[src/rtl/ddr_read_arbiter_if.sv]
// Client-side and DDR-engine-side signals shared by the read arbiter and its environment.
interface ddr_read_arbiter_if #(
  parameter int unsigned NUM_CLIENTS  = 3,
  parameter int unsigned DDR_ADDR_LEN = 32,
  parameter int unsigned SINGLE_LEN   = 24,
  parameter int unsigned DATA_LEN     = 64
);

  // Loader-facing command and FIFO ports
  logic [NUM_CLIENTS-1:0]              cli_conf;
  logic [NUM_CLIENTS*DDR_ADDR_LEN-1:0] cli_addr;
  logic [NUM_CLIENTS*SINGLE_LEN-1:0]   cli_len;
  logic [NUM_CLIENTS-1:0]              cli_fifo_empty;
  logic [NUM_CLIENTS-1:0]              cli_fifo_req;
  logic [DATA_LEN-1:0]                 cli_fifo_data;
  logic [NUM_CLIENTS-1:0]              cli_err;

  // DDR read engine command and FIFO ports
  logic                                ddr_conf;
  logic [DDR_ADDR_LEN-1:0]             ddr_st_addr;
  logic [SINGLE_LEN-1:0]               ddr_len;
  logic                                ddr_fifo_empty;
  logic                                ddr_fifo_req;
  logic [DATA_LEN-1:0]                 ddr_fifo_data;

  // Status
  logic [NUM_CLIENTS-1:0]              grant;
  logic                                idle;

  // Arbiter view
  modport slave (
    input  cli_conf, cli_addr, cli_len, cli_fifo_req,
    input  ddr_fifo_empty, ddr_fifo_data,
    output cli_fifo_empty, cli_fifo_data, cli_err,
    output ddr_conf, ddr_st_addr, ddr_len, ddr_fifo_req,
    output grant, idle
  );

  // Loaders plus DDR engine view
  modport master (
    output cli_conf, cli_addr, cli_len, cli_fifo_req,
    output ddr_fifo_empty, ddr_fifo_data,
    input  cli_fifo_empty, cli_fifo_data, cli_err,
    input  ddr_conf, ddr_st_addr, ddr_len, ddr_fifo_req,
    input  grant, idle
  );

endinterface

[src/rtl/ddr_read_arbiter.sv]
// Round-robin sharing of one DDR read engine (command port + read FIFO) among
// several buffer loaders; each loader keeps a private-looking command/FIFO port.
module ddr_read_arbiter #(
  parameter int unsigned NUM_CLIENTS  = 3,
  parameter int unsigned DDR_ADDR_LEN = 32,
  parameter int unsigned SINGLE_LEN   = 24,
  parameter int unsigned DATA_LEN     = 64
) (
  input  logic               clk,
  input  logic               rst_n,
  ddr_read_arbiter_if.slave  bus
);

  localparam int unsigned IDX_W          = $clog2(NUM_CLIENTS);
  localparam int unsigned BYTES_PER_BEAT = DATA_LEN / 8;
  localparam int unsigned BEAT_SHIFT     = $clog2(BYTES_PER_BEAT);

  typedef enum logic [1:0] {
    S_IDLE   = 2'd0,
    S_ISSUE  = 2'd1,
    S_STREAM = 2'd2
  } state_e;

  state_e                  state_q, state_d;
  logic [IDX_W-1:0]        last_q, last_d;
  logic [NUM_CLIENTS-1:0]  pend_q, pend_d;
  logic [NUM_CLIENTS-1:0]  grant_q, grant_d;
  logic [NUM_CLIENTS-1:0]  err_q, err_d;
  logic [DDR_ADDR_LEN-1:0] addr_q [NUM_CLIENTS];
  logic [DDR_ADDR_LEN-1:0] addr_d [NUM_CLIENTS];
  logic [SINGLE_LEN-1:0]   len_q  [NUM_CLIENTS];
  logic [SINGLE_LEN-1:0]   len_d  [NUM_CLIENTS];
  logic [SINGLE_LEN-1:0]   beats_q, beats_d;
  logic                    ddr_conf_q, ddr_conf_d;
  logic [DDR_ADDR_LEN-1:0] ddr_addr_q, ddr_addr_d;
  logic [SINGLE_LEN-1:0]   ddr_len_q, ddr_len_d;

  logic [NUM_CLIENTS-1:0]  accept;
  logic [NUM_CLIENTS-1:0]  empty_c;
  logic                    pop;
  logic                    pick_valid;
  logic [IDX_W-1:0]        pick_idx;
  logic [IDX_W-1:0]        cand;
  logic [SINGLE_LEN-1:0]   pick_beats;

  // Beat count of a byte length, rounded up, without overflow near the top of the range.
  function automatic logic [SINGLE_LEN-1:0] beats_of(input logic [SINGLE_LEN-1:0] len);
    logic [SINGLE_LEN-1:0] rem;
    rem = len & SINGLE_LEN'(BYTES_PER_BEAT - 1);
    return (len >> BEAT_SHIFT) + SINGLE_LEN'(rem != '0);
  endfunction

  // A client slot takes a new command only when it is neither waiting nor being served.
  assign accept = bus.cli_conf & ~pend_q & ~grant_q;

  // Round-robin pick: first pending client scanning upward from the one after the last winner.
  always_comb begin
    pick_valid = 1'b0;
    pick_idx   = '0;
    cand       = '0;
    for (int unsigned k = 1; k <= NUM_CLIENTS; k++) begin
      cand = IDX_W'((32'(last_q) + k) % NUM_CLIENTS);
      if (!pick_valid && pend_q[cand]) begin
        pick_valid = 1'b1;
        pick_idx   = cand;
      end
    end
  end

  assign pick_beats = beats_of(len_q[pick_idx]);

  // Only the owner sees the engine FIFO, and only while it still has beats left to take.
  always_comb begin
    empty_c = '1;
    if (state_q == S_STREAM) begin
      empty_c[last_q] = bus.ddr_fifo_empty | (beats_q == '0);
    end
  end

  assign pop = (state_q == S_STREAM) & bus.cli_fifo_req[last_q] & ~empty_c[last_q];

  // State register.
  always_ff @(posedge clk) begin
    if (!rst_n) begin
      state_q <= S_IDLE;
    end else begin
      state_q <= state_d;
    end
  end

  // Next-state: IDLE -> ISSUE -> STREAM -> IDLE, skipping STREAM for zero-length requests.
  always_comb begin
    state_d = state_q;
    case (state_q)
      S_IDLE:   if (pick_valid) state_d = S_ISSUE;
      S_ISSUE:  state_d = (beats_q == '0) ? S_IDLE : S_STREAM;
      S_STREAM: if (pop && (beats_q == SINGLE_LEN'(1))) state_d = S_IDLE;
      default:  state_d = S_IDLE;
    endcase
  end

  // Output/datapath next values: slot capture, grant, command and beat countdown.
  always_comb begin
    pend_d     = pend_q | accept;
    err_d      = err_q | (bus.cli_conf & ~accept);
    addr_d     = addr_q;
    len_d      = len_q;
    last_d     = last_q;
    grant_d    = grant_q;
    beats_d    = beats_q;
    ddr_conf_d = 1'b0;
    ddr_addr_d = ddr_addr_q;
    ddr_len_d  = ddr_len_q;

    for (int unsigned i = 0; i < NUM_CLIENTS; i++) begin
      if (accept[i]) begin
        addr_d[i] = bus.cli_addr[i*DDR_ADDR_LEN +: DDR_ADDR_LEN];
        len_d[i]  = bus.cli_len[i*SINGLE_LEN +: SINGLE_LEN];
      end
    end

    case (state_q)
      S_IDLE: begin
        if (pick_valid) begin
          pend_d[pick_idx] = 1'b0;
          grant_d          = NUM_CLIENTS'(1) << pick_idx;
          last_d           = pick_idx;
          beats_d          = pick_beats;
          if (pick_beats != '0) begin
            ddr_conf_d = 1'b1;
            ddr_addr_d = addr_q[pick_idx];
            ddr_len_d  = len_q[pick_idx];
          end
        end
      end
      S_ISSUE: begin
        if (beats_q == '0) grant_d = '0;
      end
      S_STREAM: begin
        if (pop) begin
          beats_d = beats_q - SINGLE_LEN'(1);
          if (beats_q == SINGLE_LEN'(1)) grant_d = '0;
        end
      end
      default: ;
    endcase
  end

  // Datapath and registered outputs.
  always_ff @(posedge clk) begin
    if (!rst_n) begin
      last_q     <= IDX_W'(NUM_CLIENTS - 1);
      pend_q     <= '0;
      grant_q    <= '0;
      err_q      <= '0;
      beats_q    <= '0;
      ddr_conf_q <= 1'b0;
      ddr_addr_q <= '0;
      ddr_len_q  <= '0;
      for (int unsigned i = 0; i < NUM_CLIENTS; i++) begin
        addr_q[i] <= '0;
        len_q[i]  <= '0;
      end
    end else begin
      last_q     <= last_d;
      pend_q     <= pend_d;
      grant_q    <= grant_d;
      err_q      <= err_d;
      beats_q    <= beats_d;
      ddr_conf_q <= ddr_conf_d;
      ddr_addr_q <= ddr_addr_d;
      ddr_len_q  <= ddr_len_d;
      addr_q     <= addr_d;
      len_q      <= len_d;
    end
  end

  assign bus.cli_fifo_empty = empty_c;
  assign bus.cli_fifo_data  = bus.ddr_fifo_data;
  assign bus.cli_err        = err_q;
  assign bus.ddr_conf       = ddr_conf_q;
  assign bus.ddr_st_addr    = ddr_addr_q;
  assign bus.ddr_len        = ddr_len_q;
  assign bus.ddr_fifo_req   = pop;
  assign bus.grant          = grant_q;
  assign bus.idle           = (state_q == S_IDLE) & ~|pend_q;

endmodule

[src/flat_wrapper.sv]
// flat-port wrapper written by rule: the top's interface ports become plain ports
module ddr_read_arbiter_flat 
#(
  parameter int unsigned NUM_CLIENTS  = 3,
  parameter int unsigned DDR_ADDR_LEN = 32,
  parameter int unsigned SINGLE_LEN   = 24,
  parameter int unsigned DATA_LEN     = 64
)
  (clk, rst_n, bus_cli_conf, bus_cli_addr, bus_cli_len, bus_cli_fifo_req, bus_ddr_fifo_empty, bus_ddr_fifo_data, bus_cli_fifo_empty, bus_cli_fifo_data, bus_cli_err, bus_ddr_conf, bus_ddr_st_addr, bus_ddr_len, bus_ddr_fifo_req, bus_grant, bus_idle);
  ddr_read_arbiter_if #(.NUM_CLIENTS(NUM_CLIENTS), .DDR_ADDR_LEN(DDR_ADDR_LEN), .SINGLE_LEN(SINGLE_LEN), .DATA_LEN(DATA_LEN)) bus_i ();
  input  logic clk;
  input  logic rst_n;
  input wire logic [$bits(bus_i.cli_conf)-1:0] bus_cli_conf;
  input wire logic [$bits(bus_i.cli_addr)-1:0] bus_cli_addr;
  input wire logic [$bits(bus_i.cli_len)-1:0] bus_cli_len;
  input wire logic [$bits(bus_i.cli_fifo_req)-1:0] bus_cli_fifo_req;
  input wire logic [$bits(bus_i.ddr_fifo_empty)-1:0] bus_ddr_fifo_empty;
  input wire logic [$bits(bus_i.ddr_fifo_data)-1:0] bus_ddr_fifo_data;
  output wire logic [$bits(bus_i.cli_fifo_empty)-1:0] bus_cli_fifo_empty;
  output wire logic [$bits(bus_i.cli_fifo_data)-1:0] bus_cli_fifo_data;
  output wire logic [$bits(bus_i.cli_err)-1:0] bus_cli_err;
  output wire logic [$bits(bus_i.ddr_conf)-1:0] bus_ddr_conf;
  output wire logic [$bits(bus_i.ddr_st_addr)-1:0] bus_ddr_st_addr;
  output wire logic [$bits(bus_i.ddr_len)-1:0] bus_ddr_len;
  output wire logic [$bits(bus_i.ddr_fifo_req)-1:0] bus_ddr_fifo_req;
  output wire logic [$bits(bus_i.grant)-1:0] bus_grant;
  output wire logic [$bits(bus_i.idle)-1:0] bus_idle;
  assign bus_i.cli_conf = bus_cli_conf;
  assign bus_i.cli_addr = bus_cli_addr;
  assign bus_i.cli_len = bus_cli_len;
  assign bus_i.cli_fifo_req = bus_cli_fifo_req;
  assign bus_i.ddr_fifo_empty = bus_ddr_fifo_empty;
  assign bus_i.ddr_fifo_data = bus_ddr_fifo_data;
  assign bus_cli_fifo_empty = bus_i.cli_fifo_empty;
  assign bus_cli_fifo_data = bus_i.cli_fifo_data;
  assign bus_cli_err = bus_i.cli_err;
  assign bus_ddr_conf = bus_i.ddr_conf;
  assign bus_ddr_st_addr = bus_i.ddr_st_addr;
  assign bus_ddr_len = bus_i.ddr_len;
  assign bus_ddr_fifo_req = bus_i.ddr_fifo_req;
  assign bus_grant = bus_i.grant;
  assign bus_idle = bus_i.idle;
  ddr_read_arbiter #(.NUM_CLIENTS(NUM_CLIENTS), .DDR_ADDR_LEN(DDR_ADDR_LEN), .SINGLE_LEN(SINGLE_LEN), .DATA_LEN(DATA_LEN)) u_core (.clk(clk), .rst_n(rst_n), .bus(bus_i));
endmodule
[config.mk]
export PLATFORM = asap7
export DESIGN_NAME = ddr_read_arbiter_flat
export DESIGN_NICKNAME = d
export VERILOG_FILES = /design/src/rtl/ddr_read_arbiter_if.sv /design/src/rtl/ddr_read_arbiter.sv /design/src/flat_wrapper.sv
export SDC_FILE = /design/constraint.sdc
export NUM_CORES = 1
export LEC_CHECK = 0
export ABC_AREA = 1
export BUFFER_PORTS_ARGS = -buffer_cell BUFx2_ASAP7_75t_R
export CAP_MARGIN = 25
export CORE_MARGIN = 2
export CORE_UTILIZATION = 41
export CORNER = BC
export DETAILED_ROUTE_END_ITERATION = 10
export GPL_TIMING_DRIVEN = 0
export PLACE_DENSITY = 0.74
export SLEW_MARGIN = 20
export SYNTH_ARGS = -nofsm -noshare
export SYNTH_HDL_FRONTEND = slang
export SYNTH_SLANG_ARGS = --single-unit
[constraint.sdc]
# times in ps, capacitances in fF
create_clock -name clk -period 980 [get_ports clk]
set_clock_uncertainty 10 [all_clocks]
set_input_delay 0 -clock clk [delete_from_list [all_inputs] [get_ports clk]]
set_output_delay 0 -clock clk [all_outputs]
set_load 1 [all_outputs]
==> out/results.txt, run 1 <==
clk root buf - BUFx8
port bufs - 308
Synth top area share - 35.8%
Rel. slew slack - 79.4%
Clock Tree Buf Depth - 3
critical path required time - 1021 ps
crit end category - register
most frequent cells in the layout - BUFx2 (1244), DFFHQNx1 (262), AO21x1 (216)
Worst-Skew Late Latency - 68 ps
clk slew on worst S/H paths - 17 ps
cells after synthesis - 1779
outcome - completed
Starting DRT DRC Count - 372
worst setup margin - 487 ps
Syn Nets - 2020
synth unique cells - 39
pre-CTS setup slack - 503 ps
routed wl M4 - 1.03 mm
DR pass1 iterations - 4
fin crit period - 493 ps
post-layout net count - 3112
Fin Setup TNS - 0 ps
crit start category - register
Initial Utilization - 41.8%
VDD IR-drop max - 2.59 mV
yosys warns - 1
RSZ-0062 raised after global routing - false
post-synthesis sequential area ratio - 35.8%
power per cell area - 8930 nW/um^2
GP Congestion - 0.610
core area - 509 sq um
drc violations - 0
die extent in x - 26.8 um
final WL - 7.56 mm
Post-CTS Setup Bufs - 0
Critical Path AT - 534 ps
H-tree depth - 1
crit path kind - register to register
largest area contributor in the netlist - DFFHQNx1
total gr overflow - 0
first-pass GRT wire length - 10.1 mm
die area - 718 sq um
largest net degree at the start of global routing - 27
M3 WL post-DR - 3.79 mm
FF+latch count, synth - 262
fmax - 2030 MHz
CTS Buf Count - 15
# diodes - 0
Synth area leaders - DFFHQNx1 (36%), AO21x1 (8.9%), NOR2x1 (8.8%)
period utilisation layout - 50.3%
commonest non-fill, non-tap cell in the layout - BUFx2
area grow syn2layout - 41.9%
chip height - 26.8 um
share of layout cells above drive strength 1 - 54.1%
Synth Area per Inst - 0.120 sq um
number of global-route vias before repair - 17.7k
highest net fanout along the worst path - 10
worst hold slack - 0.0181 ps
Routed Antenna Nets - 0
measured slew at the worst slew-check pin - 66.0 ps
vias post-DR - 21.2k
clk sinks - 262
GRT Total Usage - 10.9%
Final Hold Viols - 0
wire per inst - 2.48 um
Mapped Area - 213 sq um
I/O pin count - 373
max_cap viols - 0
HPWL after DPL - 5.12 mm
Filler Cell Count - 2201
final setup vio count - 0
Final Max Tran Viols - 0
Leak - 188 nW
TritonCTS clock tree - built
Vias per Instance - 6.95
M2 WL - 2.29 mm
worst hold path class - primary input to register
std cell rows - 83
[critical path: stages (launching register included)]
cell and delay (ps):
DFFHQNx1 54, INVx2 22, NAND3x1 19, NAND2x1 9, NOR2x1 13, NAND2x1 10
OAI21x1 16, NOR2x2 18, BUFx3 28, AOI21x1 15, AOI21x1 19, NAND2x1 20
INVx1 18, NAND2x1 15, NOR2x1 14, NAND3x1 22, NAND2x1 14, NAND2x1 14
NOR2x1 13, NAND2x1 12, NOR2x1 11, AOI21x1 15, BUFx6f 21, BUFx4f 23
NAND2x1 11, AOI21x1 10
[layer usage]
metal / part of all wire, % / track usage [%] / up-vias
M1: - / - / 7915
M6: 0.053 / 0 / 0
M2: 30 / 22.7 / 10853
M7: 0 / 0 / -
M4: 14 / 3.10 / 424
M5: 5.9 / 3.53 / 2
M3: 50 / 23.4 / 1959
[area by class of cell]
class | instances | area [sq um] | share of cell area [%]
repair buffers | 1075 | 78.4 | 25.9
well taps | 166 | 4.84 | 1.60
flip-flops and latches | 262 | 76.4 | 25.3
inverters | 168 | 7.46 | 2.47
clock buffers | 21 | 5.47 | 1.81
clock inverters | 4 | 0.685 | 0.226
multi-input cells | 1164 | 115 | 38.0
plain buffers | 185 | 14.5 | 4.78
[metrics by stage]
stage | cells | area (sq um) | util, % | total power, mW
2_1_floorplan | 1779 | 213 | - | 1.95
3_3_place_gp | 2253 | 240 | 47.2 | 2.19
3_5_place_dp | 2253 | 240 | 47.2 | 2.21
4_1_cts | 2734 | 280 | 54.9 | 2.60
5_1_grt | 3045 | 303 | 59.4 | 2.77
6_report | 3045 | 303 | 59.4 | 2.70
[logic make-up after synthesis]
kind of cell,count (synthesis),share of synthesized area [%]
buffers and inverters,353,10.3
and+or+nand+nor,653,28.2
AOI/OAI and AO/OA,494,24.4
DFF,262,35.8
xor gates and xnor gates,17,1.29
[final timing paths]
path | startpoint | end | slack, ps | cells after the start
max reg2reg | u_core.pend_q[0] | u_core.bus.ddr_len[21] | 487 | 25
min | bus_cli_len[50] | u_core.len_q[2] | 0.02 | 6
min reg2reg | u_core.beats_q[4] | u_core.beats_q[4] | 34 | 1
max | u_core.pend_q[0] | u_core.bus.ddr_len[21] | 487 | 25
[state kept, by name, summed over array words and instances, names as in the netlist, 3 cells and up]
signal / flops
u_core.pend_q: 3
u_core.beats_q: 24
u_core.addr_q: 96
u_core.bus.ddr_st_addr: 32
u_core.bus.ddr_len: 24
u_core.bus.grant: 3
u_core.bus.cli_err: 3
u_core.len_q: 72
[what timing repair did]
item,CTS,global route
resized for setup,0,0
hold buffers,456,311
endpoints found under the hold margin,255,208
[synth_stat cells (all sizes together)]
library cell,instances
OAI21,69
AO32,1
AND5,3
OR3,4
AOI211,9
AO22,3
AND4,2
XNOR2,4
OR4,50
NAND2,164
AOI221,5
NOR2,218
DFFHQN,262
OR5,3
NAND3,12
AO21,216
AOI21,106
AND2,164
NOR3,6
OA21,28
OAI22,1
BUF,185
INV,168
XOR2,13
AOI22,4
OA211,52
AND3,27
[where the power goes]
part / switching (mW) / internal (mW) / total [mW]
registers: 0.0663 / 0.589 / 0.656
logic: 0.993 / 0.738 / 1.73
clock network: 0.154 / 0.159 / 0.313
No activity file was read; power rests on OpenSTA's default activity.
==> run 2: changes to the inputs <==
- PLACE_DENSITY: 0.74 -> 0.77
- clock period: 980 -> 444 ps (I/O delays scaled with it)
==> run 2 against run 1 <==
Against the previous run: the flow now finishes with violations (setup timing); final cell count up 3.4%; utilization is 2.6 points higher; non-clock buffer count rose by 104; combinational power rose to 2.5 times the previous value; via count grew 4.6%; die area is the same; global-route usage grew 0.33 points; critical path depth increased by 2; hold slack barely moved; worst setup slack lost 520 ps; sequential cell count did not move; sequential share of layout area decreased by 1.0 points.
==> out/results.txt, run 2 (synthesized netlist as in run 1, its figures left out) <==
power per cell area - 20600 nW/um^2
final setup vio count - 57
core area - 509 sq um
failing checks - setup timing
largest net degree at the start of global routing - 26
clk slew on worst S/H paths - 20 ps
Top reg by flops - u_core.addr_q
commonest non-fill, non-tap cell in the layout - BUFx2
first-pass GRT wire length - 10.4 mm
worst hold path class - primary input to register
clk sinks - 262
Clock Tree Buf Depth - 3
# diodes - 0
clk root buf - BUFx8
VDD IR-drop max - 7.22 mV
die area - 718 sq um
Worst-Skew Late Latency - 68 ps
r2r setup slk - -31 ps
H-tree depth - 1
crit end category - register
vias post-DR - 22.1k
Starting DRT DRC Count - 521
Leak - 202 nW
port bufs - 308
crit start category - register
Buf+Inv Stages, Crit Path - 7
GRT Total Usage - 11.2%
highest net fanout along the worst path - 10
final instance area - 316 sq um
final WL - 8.13 mm
most frequent cells in the layout - BUFx2 (1264), DFFHQNx1 (261), AO21x1 (215)
HPWL after DPL - 5.13 mm
TritonCTS clock tree - built
chip height - 26.8 um
fin crit period - 475 ps
total power - 6.51 mW
DR pass1 iterations - 4
cell mode on critical path - NAND2x1
max incr delay on CP - 39 ps
share of layout cells above drive strength 1 - 57.3%
Largest register FFs - 96
die extent in x - 26.8 um
worst hold slack - 0.0612 ps
GP Congestion - 0.618
I/O pin count - 373
outcome - finished with violations
crit path kind - register to register
Critical Path AT - 518 ps
placed cell area - 240 sq um
Final Max Tran Viols - 0
pre-CTS setup slack - -28.6 ps
area grow syn2layout - 48.1%
drc violations - 0
fmax - 2110 MHz
critical path required time - 487 ps
RSZ-0062 raised after global routing - true
Initial Utilization - 41.8%
final core occ - 62.0%
measured slew at the worst slew-check pin - 57.2 ps
max_cap viols - 0
Rel. slew slack - 82.1%
post-layout net count - 3216
Final Hold Viols - 0
Crit path max-delay family - simple AND/OR/NAND/NOR gates
period utilisation layout - 107%
worst setup margin - -31.0 ps
Vias per Instance - 7.02
std cell rows - 83
total gr overflow - 0
CTS Buf Count - 15
critical path's slowest cell - DFFHQNx1
Routed Antenna Nets - 0
number of global-route vias before repair - 18.3k
wire per inst - 2.58 um
run 2: layer usage:
metal,vias to the layer above,share of wire (%),global-route usage (%),routed length (um)
M7,-,0.012,0,1
M3,2237,52,24.7,4200
M2,11268,28,22.3,2280
M6,4,0.061,0,5
M1,8120,-,-,-
M5,8,6.7,3.66,547
M4,489,14,3.54,1100
run 2: layout make-up:
cell class / count / area (sq um)
fillers: 1956 / 194
repair buffers: 1179 / 88.2
multi-input cells: 1164 / 118
clock inverters: 3 / 0.335
inverters: 168 / 7.68
well taps: 166 / 4.84
clock buffers: 23 / 5.13
flip-flops and latches: 262 / 76.4
plain buffers: 185 / 15.4
run 2: repair_timing:
action,4_1_cts,5_1_grt
setup buffers,57,16
gates cloned,3,3
resized for setup,67,35
endpoints found under the setup margin,57,57
pin swaps,50,51
hold endpoints to repair,255,230
hold buffers,472,320
run 2: final timing paths:
check,startpoint,to,cells past startpoint
worst min-delay path,bus_cli_addr[75],u_core.addr_q[11],7
worst max-delay path,u_core.last_q[1],u_core.bus.ddr_st_addr[23],27
worst max register to register,u_core.last_q[1],u_core.bus.ddr_st_addr[23],27
worst min register to register,u_core.beats_q[4],u_core.beats_q[4],1
run 2: power by group:
group	internal (mW)	switching (mW)
registers	1.30	0.151
logic	1.99	2.42
clock network	0.317	0.331
run 2: worst reg2reg max path, delay by kind of cell, from the launching register on:
| family | cells | stage delay, ps |
|---|---|---|
| AOI/OAI and AO/OA | 4 | 61 |
| buffers and inverters | 7 | 141 |
| and+or+nand+nor | 16 | 211 |
| DFF | 1 | 39 |
run 2: stage by stage:
| stage | TNS, ps | instances |
|---|---|---|
| 6_report | -1449 | 3150 |
| 5_1_grt | -1926 | 3150 |
| 4_1_cts | -205 | 2811 |
| 3_5_place_dp | -1354 | 2253 |
| 3_3_place_gp | -1173 | 2253 |
| 2_1_floorplan | 0 | 1779 |
==> run 3: changes to the inputs <==
- ABC_AREA: 1 -> unset
==> run 3 against run 2 <==
Against the previous run: the run ends with hold timing unresolved; maximum frequency up 7.9%; total power down 15%; largest cell class unchanged; final cell count down 5.4%; cell area down 3.0%; largest power group unchanged; register-to-register slack better by 35 ps; worst setup slack better by 35 ps.
==> out/results.txt, run 3 <==
outcome - finished with violations
failing checks - hold timing
die extent in x - 26.5 um
I/O pin count - 373
core area - 496 sq um
final WL - 7.89 mm
share of layout cells above drive strength 1 - 66.5%
DR pass1 iterations - 5
first-pass GRT wire length - 9.80 mm
max incr delay on CP - 41 ps
launch point of the worst path - u_core.last_q[1]
top_reg_cell synth - DFFHQNx1
FF+latch count, synth - 262
M2 WL - 2.48 mm
worst setup margin - 4.01 ps
worst hold path class - primary input to register
Mapped Area - 207 sq um
Leak - 187 nW
worst hold path startpoint - bus_cli_len[39]
Routed Antenna Nets - 0
Vias per Instance - 7.21
drc violations - 0
Buf+Inv Stages, Crit Path - 7
most frequent cell after synthesis - OA211x2
wire per inst - 2.65 um
largest net degree at the start of global routing - 25
TritonCTS clock tree - built
Initial Utilization - 41.8%
# diodes - 0
Crit path max-delay family - compound AO/OA/AOI/OAI gates
HPWL after DPL - 5.09 mm
synth cell count leaders - OA211x2 (287), DFFHQNx1 (262), INVx1 (198)
RSZ-0062 raised after global routing - true
chip height - 26.5 um
Top reg by flops - u_core.addr_q
fmax - 2270 MHz
clk slew on worst S/H paths - 19 ps
most frequent cells in the layout - BUFx2 (1354), OA211x2 (287), DFFHQNx1 (260)
GRT Total Usage - 11.0%
clk root buf - BUFx8
Worst-Skew Late Latency - 70 ps
total gr overflow - 0
crit-path cells - BUFx6f -> INVx3 -> OA211x2 -> BUFx6f -> BUFx6f -> OR3x1 -> AO31x2 -> OA211x2 -> AND2x4 -> NAND3x1 -> XOR2x2 -> AND4x2 -> BUFx6f -> AOI21x1 -> BUFx3 -> BUFx6f -> OA211x2
yosys warns - 1
critical path's slowest cell - DFFHQNx1
H-tree depth - 1
worst hold slack - -0.593 ps
crit path kind - register to register
critical path required time - 496 ps
post-synthesis async set-or-reset flop share - 0%
pre-CTS setup slack - -24.6 ps
Rel. slew slack - 75.5%
launch point of the worst reg-to-reg path - u_core.last_q[1]
vias post-DR - 21.5k
final core occ - 61.7%
top routing layer used - M7
largest area contributor in the netlist - DFFHQNx1
fin crit period - 440 ps
synth unique cells - 46
Synth Area per Inst - 0.129 sq um
crit end category - register
cells after synthesis - 1603
VDD IR-drop max - 6.27 mV
post-layout net count - 3048
port bufs - 308
power per cell area - 18200 nW/um^2
Synth area leaders - DFFHQNx1 (37%), OA211x2 (16%), NAND2x1 (7.3%)
final setup vio count - 0
commonest non-fill, non-tap cell in the layout - BUFx2
std cell rows - 82
number of global-route vias before repair - 17.1k
cell mode on critical path - BUFx6f
total power - 5.56 mW
period utilisation layout - 99.1%
Critical Path AT - 492 ps
area grow syn2layout - 47.5%
post-synthesis sequential area ratio - 36.8%
clk sinks - 262
crit start category - register
max_cap viols - 0
CTS Buf Count - 16
Filler Cell Count - 2220
highest net fanout along the worst path - 10
die area - 702 sq um
GP Congestion - 0.611
measured slew at the worst slew-check pin - 78.3 ps
M3 WL post-DR - 3.96 mm
Synth top area share - 36.8%
Syn Nets - 1844
Final Max Tran Viols - 0
Final Hold Viols - 1
Clock Tree Buf Depth - 3
Largest register FFs - 96
routed wl M4 - 935 um
Starting DRT DRC Count - 497
Fin Setup TNS - 0 ps
run 3: cell count changes in the layout (fill, tap and decap cells not counted), sizes merged, moves of 16 or more:
cell	before	now
AND2	164	37
AND3	27	43
AO21	216	132
AO211	0	53
AO31	0	18
AOI21	106	16
BUF	1387	1412
INV	171	205
NOR2	218	25
OA211	52	287
OAI21	69	8
OR3	4	56
OR4	50	0
run 3: where the power goes:
part | leakage (nW) | switching [mW] | internal, mW
Clock | 6.92 | 0.343 | 0.428
Sequential | 42.3 | 0.154 | 1.34
Combinational | 138 | 1.59 | 1.71
Total | 187 | 2.09 | 3.47
run 3: layout make-up:
class	count	area [sq um]	share of cell area [%]
Buffer	203	16.2	5.31
Clock inverter	4	0.394	0.129
Inverter	201	8.85	2.89
Multi-Input combinational cell	937	106	34.6
Tap cell	164	4.78	1.56
Sequential cell	262	76.4	25.0
Clock buffer	23	6.63	2.17
Timing Repair Buffer	1186	86.7	28.3
run 3: final timing paths:
kind	slack, ps	to	cells past startpoint
setup / recovery	4	u_core.bus.ddr_st_addr[8]	17
hold / removal	-0.6	u_core.len_q[39]	7
setup reg to reg	4	u_core.bus.ddr_st_addr[8]	17
hold reg to reg	35	u_core.beats_q[17]	1
run 3: worst register-to-register path, delay by kind of cell, from the launching register on:
| kind | cells | stage delay (ps) |
|---|---|---|
| buf+inv | 7 | 122 |
| flops | 1 | 41 |
| xor+xnor | 1 | 31 |
| simple gates | 4 | 105 |
| compound gates | 5 | 126 |
run 3: cell families after synthesis:
family,after synthesis,synth area share (%)
xor+xnor,18,1.40
compound gates,557,33.6
simple gates,362,16.1
flops,262,36.8
buf+inv,404,12.1
run 3: repair_timing:
action	in CTS	in global routing
endpoints found under the hold margin	205	205
gates resized for setup	2	2
endpoints found under the setup margin	53	55
pin swaps	1	6
hold buffers	423	442
setup buffers	3	10
run 3: routing by layer:
metal  GRT usage, %  vias to the layer above
M1                -                     7910
M2             23.6                    11239
M3             23.2                     1929
M4             2.86                      414
M5             3.59                        4
M6                0                        4
M7           0.0796                        -
run 3: metrics by stage:
stage / instance area [sq um] / hold WS [ps] / cells
floorplan: 207 / 0.583 / 1603
global placement: 235 / 12.4 / 2075
detailed placement: 235 / 12.5 / 2075
CTS: 273 / -55.4 / 2528
global route: 306 / -0.575 / 2980
finish: 306 / -0.593 / 2980
